--- src/rtl/tone_gen_multi_if.sv ---
// tone_gen_multi_if: CPU write port and tone outputs of the multi-channel tone generator.
interface tone_gen_multi_if #(
    parameter int CHANNELS = 4,
    parameter int PERIOD_W = 20,
    parameter int DUR_W    = 16
);
    logic                        wr_en;
    logic [$clog2(CHANNELS)-1:0] wr_chan;
    logic [PERIOD_W-1:0]         wr_half_period;
    logic [DUR_W-1:0]            wr_duration;
    logic [CHANNELS-1:0]         busy;
    logic [CHANNELS-1:0]         done;
    logic [CHANNELS-1:0]         tone;
    logic                        buzzer;

    modport master (
        output wr_en, wr_chan, wr_half_period, wr_duration,
        input  busy, done, tone, buzzer
    );
    modport slave (
        input  wr_en, wr_chan, wr_half_period, wr_duration,
        output busy, done, tone, buzzer
    );
endinterface

--- src/rtl/tone_gen_multi.sv ---
// tone_gen_multi: per-channel square-wave tone generators with ms-style durations
// and a first-order sigma-delta PDM mix onto a single buzzer pin.
module tone_gen_multi #(
    parameter int CHANNELS = 4,
    parameter int PERIOD_W = 20,
    parameter int DUR_W    = 16,
    parameter int TICK_DIV = 50000
) (
    input logic               clk,
    input logic               rst_async,
    tone_gen_multi_if.slave   bus
);
    localparam int CW = $clog2(CHANNELS);
    localparam int AW = $clog2(CHANNELS) + 1;
    localparam int TW = TICK_DIV > 1 ? $clog2(TICK_DIV) : 1;

    logic [TW-1:0] r_tick_cnt;
    logic          w_tick;
    logic [AW-1:0] r_acc;
    logic [AW-1:0] w_sum;
    logic [AW-1:0] w_a;
    logic          r_buzzer;

    assign w_tick = r_tick_cnt == TW'(TICK_DIV - 1);

    always_ff @(posedge clk or posedge rst_async) begin
        if (rst_async) r_tick_cnt <= '0;
        else           r_tick_cnt <= w_tick ? '0 : r_tick_cnt + TW'(1);
    end

    for (genvar i = 0; i < CHANNELS; i++) begin : g_ch
        logic                r_active;
        logic                r_tgl;
        logic                r_done;
        logic [PERIOD_W-1:0] r_half;
        logic [PERIOD_W-1:0] r_cnt;
        logic [DUR_W-1:0]    r_rem;
        logic                w_wr;

        assign w_wr = bus.wr_en && bus.wr_chan == CW'(i);

        // A write takes priority over an expiry landing on the same edge.
        always_ff @(posedge clk or posedge rst_async) begin
            if (rst_async) begin
                r_active <= 1'b0;
                r_tgl    <= 1'b0;
                r_done   <= 1'b0;
                r_half   <= '0;
                r_cnt    <= '0;
                r_rem    <= '0;
            end else begin
                r_done <= 1'b0;
                if (w_wr) begin
                    r_tgl <= 1'b0;
                    r_rem <= bus.wr_half_period != '0 ? bus.wr_duration : '0;
                    r_active <= bus.wr_half_period != '0;
                    if (bus.wr_half_period != '0) begin
                        r_half <= bus.wr_half_period;
                        r_cnt  <= '0;
                    end
                end else if (r_active) begin
                    if (w_tick && r_rem == DUR_W'(1)) begin
                        r_active <= 1'b0;
                        r_tgl    <= 1'b0;
                        r_rem    <= '0;
                        r_done   <= 1'b1;
                    end else begin
                        if (w_tick && r_rem != '0) r_rem <= r_rem - DUR_W'(1);
                        r_cnt <= r_cnt == r_half - PERIOD_W'(1) ? '0 : r_cnt + PERIOD_W'(1);
                        if (r_cnt == r_half - PERIOD_W'(1)) r_tgl <= ~r_tgl;
                    end
                end
            end
        end

        // Toggle is always cleared alongside active, so it already equals toggle & active.
        assign bus.busy[i] = r_active;
        assign bus.done[i] = r_done;
        assign bus.tone[i] = r_tgl;
    end

    always_comb begin
        w_sum = '0;
        for (int j = 0; j < CHANNELS; j++) w_sum = w_sum + AW'(bus.tone[j]);
    end

    assign w_a = r_acc + w_sum;

    always_ff @(posedge clk or posedge rst_async) begin
        if (rst_async) begin
            r_acc    <= '0;
            r_buzzer <= 1'b0;
        end else begin
            r_buzzer <= w_a >= AW'(CHANNELS);
            r_acc    <= w_a >= AW'(CHANNELS) ? w_a - AW'(CHANNELS) : w_a;
        end
    end

    assign bus.buzzer = r_buzzer;
endmodule

--- src/flat_wrapper.sv ---
// flat-port wrapper written by rule: the top's interface ports become plain ports
module tone_gen_multi_flat 
#(
    parameter int CHANNELS = 4,
    parameter int PERIOD_W = 20,
    parameter int DUR_W    = 16,
    parameter int TICK_DIV = 50000
)
  (clk, rst_async, bus_wr_en, bus_wr_chan, bus_wr_half_period, bus_wr_duration, bus_busy, bus_done, bus_tone, bus_buzzer);
  tone_gen_multi_if #(.CHANNELS(CHANNELS), .PERIOD_W(PERIOD_W), .DUR_W(DUR_W)) bus_i ();
  input logic clk;
  input logic rst_async;
  input wire logic [$bits(bus_i.wr_en)-1:0] bus_wr_en;
  input wire logic [$bits(bus_i.wr_chan)-1:0] bus_wr_chan;
  input wire logic [$bits(bus_i.wr_half_period)-1:0] bus_wr_half_period;
  input wire logic [$bits(bus_i.wr_duration)-1:0] bus_wr_duration;
  output wire logic [$bits(bus_i.busy)-1:0] bus_busy;
  output wire logic [$bits(bus_i.done)-1:0] bus_done;
  output wire logic [$bits(bus_i.tone)-1:0] bus_tone;
  output wire logic [$bits(bus_i.buzzer)-1:0] bus_buzzer;
  assign bus_i.wr_en = bus_wr_en;
  assign bus_i.wr_chan = bus_wr_chan;
  assign bus_i.wr_half_period = bus_wr_half_period;
  assign bus_i.wr_duration = bus_wr_duration;
  assign bus_busy = bus_i.busy;
  assign bus_done = bus_i.done;
  assign bus_tone = bus_i.tone;
  assign bus_buzzer = bus_i.buzzer;
  tone_gen_multi #(.CHANNELS(CHANNELS), .PERIOD_W(PERIOD_W), .DUR_W(DUR_W), .TICK_DIV(TICK_DIV)) u_core (.clk(clk), .rst_async(rst_async), .bus(bus_i));
endmodule
--- config.mk ---
export PLATFORM = ihp-sg13g2
export DESIGN_NAME = tone_gen_multi_flat
export DESIGN_NICKNAME = d
export VERILOG_FILES = /design/src/rtl/tone_gen_multi_if.sv /design/src/rtl/tone_gen_multi.sv /design/src/flat_wrapper.sv
export SDC_FILE = /design/constraint.sdc
export NUM_CORES = 1
export LEC_CHECK = 0
export BUFFER_PORTS_ARGS = -buffer_cell sg13g2_buf_2
export CORE_ASPECT_RATIO = 0.9
export CORE_MARGIN = 20
export CORE_UTILIZATION = 65
export CTS_CLUSTER_DIAMETER = 50
export CTS_CLUSTER_SIZE = 5
export DETAILED_ROUTE_END_ITERATION = 8
export GPL_TIMING_DRIVEN = 0
export PLACE_DENSITY = 0.86
export SLEW_MARGIN = 5
export SYNTH_ARGS = -nofsm -noshare
export SYNTH_HDL_FRONTEND = slang
export SYNTH_SLANG_ARGS = --single-unit
--- constraint.sdc ---
create_clock -name clk -period 9.3 [get_ports clk]
set_input_delay 0 -clock clk [delete_from_list [all_inputs] [get_ports clk]]
set_output_delay 0 -clock clk [all_outputs]
set_load 0.01 [all_outputs]
# Word-level counts from Yosys, hierarchy flattened

Index checks and enable logic that the tools add are counted.
W data, S select, Z words.

Bits in registers: 256
Latch bits: 0
Memory bits (writable): 0
Memory bits (read-only): 0
Input bits: 41
Output and inout port bits: 13
Logic and storage cells: 192
Memories kept: 0

$add $sub $neg: 18
Multiply operators: 0
Div/mod/pow operators: 0
Order comparisons: 1
Equality and inequality tests: 20
Shift operators: 0
Mux-type cells: 76
Bitwise logic cells: 4
Reduce and logical (&&, ||, !) cells: 46

Operators with widths:

| kind                    | number |
|---|---|
| $mux W20                | 17 |
| $mux W16                | 18 |
| $add A20 B1 Y20 const B | 4 |
| $eq A20 B20 Y1          | 4 |
| $sub A20 B1 Y20 const B | 4 |
| $eq A16 B1 Y1 const B   | 4 |
| $reduce_bool A16 Y1     | 4 |
| $sub A16 B1 Y16 const B | 4 |
| $mux W1                 | 40 |
| $reduce_and A2 Y1       | 12 |
| $reduce_bool A3 Y1      | 8 |
| $reduce_bool A20 Y1     | 1 |
| $add A16 B1 Y16 const B | 1 |
| $eq A16 B16 Y1 const B  | 1 |
| $logic_and A1 B1 Y1     | 12 |
| $reduce_and A3 Y1       | 4 |
| $ne A2 B1 Y1 const B    | 4 |
| $ne A2 B2 Y1 const B    | 4 |
| $reduce_bool A2 Y1      | 4 |
| $add A3 B1 Y3           | 2 |
| $eq A2 B2 Y1 const B    | 2 |
| $not A1 Y1              | 4 |
| $add A3 B3 Y3           | 1 |
| $ge A3 B3 Y1 const B    | 1 |
| other kinds (5)         | 5 |

# Depth between registers and ports, before layout

Depth after elaboration: 6
Gate-level depth with buffers: 14
Mapped depth without buffers: 9

# Worst setup path after synthesis

Ideal clock, no wire load.

Path type: reg2reg
From: register u_core.g_ch[1].r_half[0]
To: register u_core.g_ch[1].r_cnt[19]
Setup time: 119 ps
Arrival time: 1,695 ps
Data required time: 9,181 ps
Setup slack: 7,487 ps
Stages on the path, launching flop included: 14
Cells stage by stage: dfrbpq_1 -> buf_8 -> nor4_2 -> buf_4 -> and4_1 -> buf_8 -> and3_1 -> mux2_1 -> or3_1 -> or4_1 -> a21oi_1 -> buf_2 -> buf_8 -> nor2_1

Longest elaborated chain between the ends: 6

RTL lines:

| element                | line                 | RTL |
|---|---|---|
| from (decl)            | tone_gen_multi.sv:35 | `logic [PERIOD_W-1:0] r_half;` |
| from (signal assigned) | tone_gen_multi.sv:58 | `r_half <= bus.wr_half_period;` |
| $sub A20 B1 Y20        | tone_gen_multi.sv:69 | `r_cnt <= r_cnt == r_half - PERIOD_W'(1) ? '0 : r_cnt + PERIOD_W'(1);` |
| $eq A20 B20 Y1         | tone_gen_multi.sv:69 |  |
| $mux W20               | tone_gen_multi.sv:69 |  |
| $mux W20               | tone_gen_multi.sv:62 | `if (w_tick && r_rem == DUR_W'(1)) begin` |
| $mux W20               | tone_gen_multi.sv:61 | `end else if (r_active) begin` |
| $mux W20               | tone_gen_multi.sv:53 | `if (w_wr) begin` |
| to (signal assigned)   | tone_gen_multi.sv:69 |  |
| to (decl)              | tone_gen_multi.sv:36 | `logic [PERIOD_W-1:0] r_cnt;` |

Every way passes these cells. The select of a mux whose other input is x is not followed.
A chain may end at the register's enable or synchronous reset.

# Worst setup path after layout

From: register u_core.g_ch[3].r_half[2]
To: register u_core.g_ch[3].r_cnt[16]

Longest elaborated chain between the ends: 6

RTL lines:

| element                | line |
|---|---|
| from (decl)            | tone_gen_multi.sv:35 |
| from (signal assigned) | tone_gen_multi.sv:58 |
| $sub A20 B1 Y20        | tone_gen_multi.sv:69 |
| $eq A20 B20 Y1         | tone_gen_multi.sv:69 |
| $mux W20               | tone_gen_multi.sv:69 |
| $mux W20               | tone_gen_multi.sv:62 |
| $mux W20               | tone_gen_multi.sv:61 |
| $mux W20               | tone_gen_multi.sv:53 |
| to (signal assigned)   | tone_gen_multi.sv:69 |
| to (decl)              | tone_gen_multi.sv:36 |

Every way passes these cells. The select of a mux whose other input is x is not followed.

==> impl_metrics.tcl <==
set metrics [dict create \
    drtAntennaViolNets 0 \
    dieArea_um2 62400 \
    htreeDepth 3 \
    drcViolationCount 0 \
    startpoint_type "flip-flop" \
    yosysUniqueCellTypes 39 \
    ios 54 \
    vias_per_cell 6.81 \
    die_h_um 239 \
    fin_worst_skew_ps 8.73 \
    drive_gt1_frac 0.116 \
    synthFlopType "dfrbpq_1" \
    area_growth_pct 15.2 \
    synth.largest_area_cell "dfrbpq_1" \
    synth_warnings 1 \
    drt-wirelength-per-cell_um 30.1 \
    grt_pass1_wl_um 93500 \
    clk_pin_slew_ps 20 \
    syn_avg_cell_area_um2 16.1 \
    synth_fp_nets 1821 \
    finalSetupViolations 0 \
    cp_data_required_time_ps 9500 \
    drtIter0Drc 1104 \
    port_buffers 32 \
    die_x_um 261 \
    nets 2046 \
    leakagePower_nw 884 \
    hold_violations 0 \
    yosysMostFrequentCell "dfrbpq_1" \
    vias 13708 \
    vdd_drop_max_mv 1.75 \
    cts_root_buf "buf_8" \
    crit_path_end_kind "flip-flop" \
    initial_core_util 0.672 \
    dp_cells 1908 \
    setup_slack_ps 6900 \
    slew_viol_final 0 \
    drv_fanout 0 \
    yosys-top-cells-area "dfrbpq_1 44%, mux2_1 5.9%, xnor2_1 5.0%" \
    cts_resized 0 \
    antenna_found_initial 0 \
    cts_tree "built" \
    core_area_um2 42600 \
    ys_seq_area_frac 0.437 \
    wl_um 60500 \
    worstSetupPathType "reg -> reg" \
    netlist_instances 1780 \
    worst_pin_slew_ps 365 \
    slew_headroom 0.854 \
    overflow 0 \
    clockBufferDepth 3 \
    grt_setup_unrepaired "false" \
    synth_seq_cells 255 \
    max_cap_violations 0 \
    grt_max_degree 9 \
    synth_top_cells_by_count "255 x dfrbpq_1, 163 x buf_1, 137 x o21ai_1" \
    cp_max_fo 8 \
    cts_buffers 63 \
    critPathArrivalTime_ps 2600 \
    grt_pass1_vias 13212 \
    yosysTopAreaCellShare 0.437 \
    place_hpwl_um 44000 \
    pre_cts_ws_ps 6900 \
    timing.hold.worst.class "in -> reg" \
    hold_ws_ps 22.3 \
    final_util 0.774 \
    fin_crit_sh 0.258 \
    first_pass_iters 5 \
    rows 51 \
    netlist_area_um2 28600 \
    pwr_density_cell_nw_per_um2 114 \
    grt.total_usage 0.125 \
    place.gp.congestion 0.497 \
    status "finished, final reports clean" \
    antenna_cells 0 \
    taps 0 \
    min_period_ps 2400 \
    rrSetupSlack_ps 6900 \
    fin_tns_setup_ps 0 \
    clk_latency_ps 330 \
    final_cells 2013 \
    fmax_ghz 0.417 \
    clock_sinks 255 \
]
[final timing paths]
check                                              start                        to  depth (start not counted)
worst min register to register      u_core.r_tick_cnt[3]      u_core.r_tick_cnt[3]                          1
worst max-delay path            u_core.g_ch[3].r_half[2]  u_core.g_ch[3].r_cnt[16]                         16
max in group asynchronous                      rst_async  u_core.g_ch[1].r_half[0]                          7
min in group asynchronous                      rst_async  u_core.g_ch[1].r_cnt[19]                          3
worst min-delay path               bus_wr_half_period[4]  u_core.g_ch[0].r_half[4]                          2
worst max register to register  u_core.g_ch[3].r_half[2]  u_core.g_ch[3].r_cnt[16]                         16
[report_power, final]
group / switching [mW] / internal [mW]
logic: 0.342 / 0.304
registers: 0.0681 / 1.69
clock network: 0.399 / 0.955
[flip-flops by register name, indices dropped and copies added, names as in the netlist]
signal	count
u_core.g_ch.r_cnt	80
u_core.g_ch.r_done	4
u_core.r_tick_cnt	16
u_core.g_ch.r_active	4
u_core.bus.buzzer	1
u_core.r_acc	2
u_core.g_ch.r_half	80
u_core.g_ch.r_tgl	4
u_core.g_ch.r_rem	64
[area by class of cell]
type | count | area [um^2]
Clock buffer | 67 | 2800
Multi-Input combinational cell | 1194 | 13200
Sequential cell | 255 | 12500
Buffer | 260 | 2550
Clock inverter | 6 | 38.1
Timing Repair Buffer | 160 | 1510
Inverter | 71 | 396
Fill cell | 1607 | 9600
[placed cells by master, fill, tap and decap left out, types with 2 or more instances in the layout]
| cell type | Yosys | layout |
|---|---|---|
| buf_1 | 163 | 259 |
| dfrbpq_1 | 255 | 255 |
| o21ai_1 | 137 | 137 |
| nor2_1 | 130 | 130 |
| nand2_1 | 112 | 112 |
| xnor2_1 | 99 | 99 |
| mux2_1 | 93 | 93 |
| nand3_1 | 85 | 85 |
| xor2_1 | 84 | 84 |
| buf_2 | 44 | 76 |
| inv_1 | 68 | 71 |
| nor3_1 | 58 | 58 |
| buf_16 | 1 | 57 |
| nor4_1 | 45 | 45 |
| a21oi_1 | 43 | 43 |
| nand4_1 | 43 | 43 |
| and2_1 | 37 | 37 |
| buf_4 | 34 | 34 |
| dlygate4sd3_1 | 0 | 32 |
| nand2b_1 | 30 | 30 |
| buf_8 | 18 | 29 |
| nor2b_1 | 28 | 28 |
| and3_1 | 21 | 21 |
| or2_1 | 19 | 19 |
| nand3b_1 | 18 | 18 |
| nor4_2 | 18 | 18 |
| and4_1 | 18 | 18 |
| a22oi_1 | 15 | 15 |
| or4_1 | 13 | 13 |
| a21o_1 | 12 | 12 |
| a221oi_1 | 12 | 12 |
| or3_1 | 10 | 10 |
| inv_2 | 2 | 5 |
| nor2_2 | 5 | 5 |
| nor3_2 | 4 | 4 |
| a21oi_2 | 2 | 2 |
[what timing repair did]
action	CTS	global route
setup buffers	0	0
endpoints found under the hold margin	106	1
hold buffers	31	1
[stage by stage]
step / power (mW) / cell area [um^2]
final: 3.76 / 33000
after global routing: 3.87 / 33000
after CTS: 3.74 / 32900
after detailed placement: 2.38 / 29600
after global placement: 2.36 / 28900
after floorplan: 2.26 / 28600
[kinds of logic after synthesis]
| family | count (synthesis) | synth area share |
|---|---|---|
| buffers and inverters | 331 | 0.103 |
| flip-flops | 255 | 0.437 |
| multiplexers | 94 | 0.0603 |
| AND/OR/NAND/NOR | 696 | 0.232 |
| AO/OA/AOI/OAI | 221 | 0.0752 |
| XOR/XNOR | 183 | 0.0928 |
[critical path, cell delays in order (launching register included)]
cell and delay, ps:
dfrbpq_1 160, buf_2 110, nor4_2 130, buf_4 120, buf_1 150, and4_1 170
buf_4 110, nand2_1 110, mux4_1 230, a22oi_1 100, or4_1 220, buf_4 100
a21oi_2 80, buf_4 120, buf_8 80, buf_1 190, nor2_1 90
[layer usage]
layer   part of all wire  GRT usage  up-vias  wire, um
Metal1                 -          -     6641         -
Metal2              0.51      0.323     6344     30900
Metal3              0.42      0.187      708     25400
Metal4             0.067    0.00607       15      4050
Metal5            0.0029          0        -       178
Power figures use the tool's default switching activity.
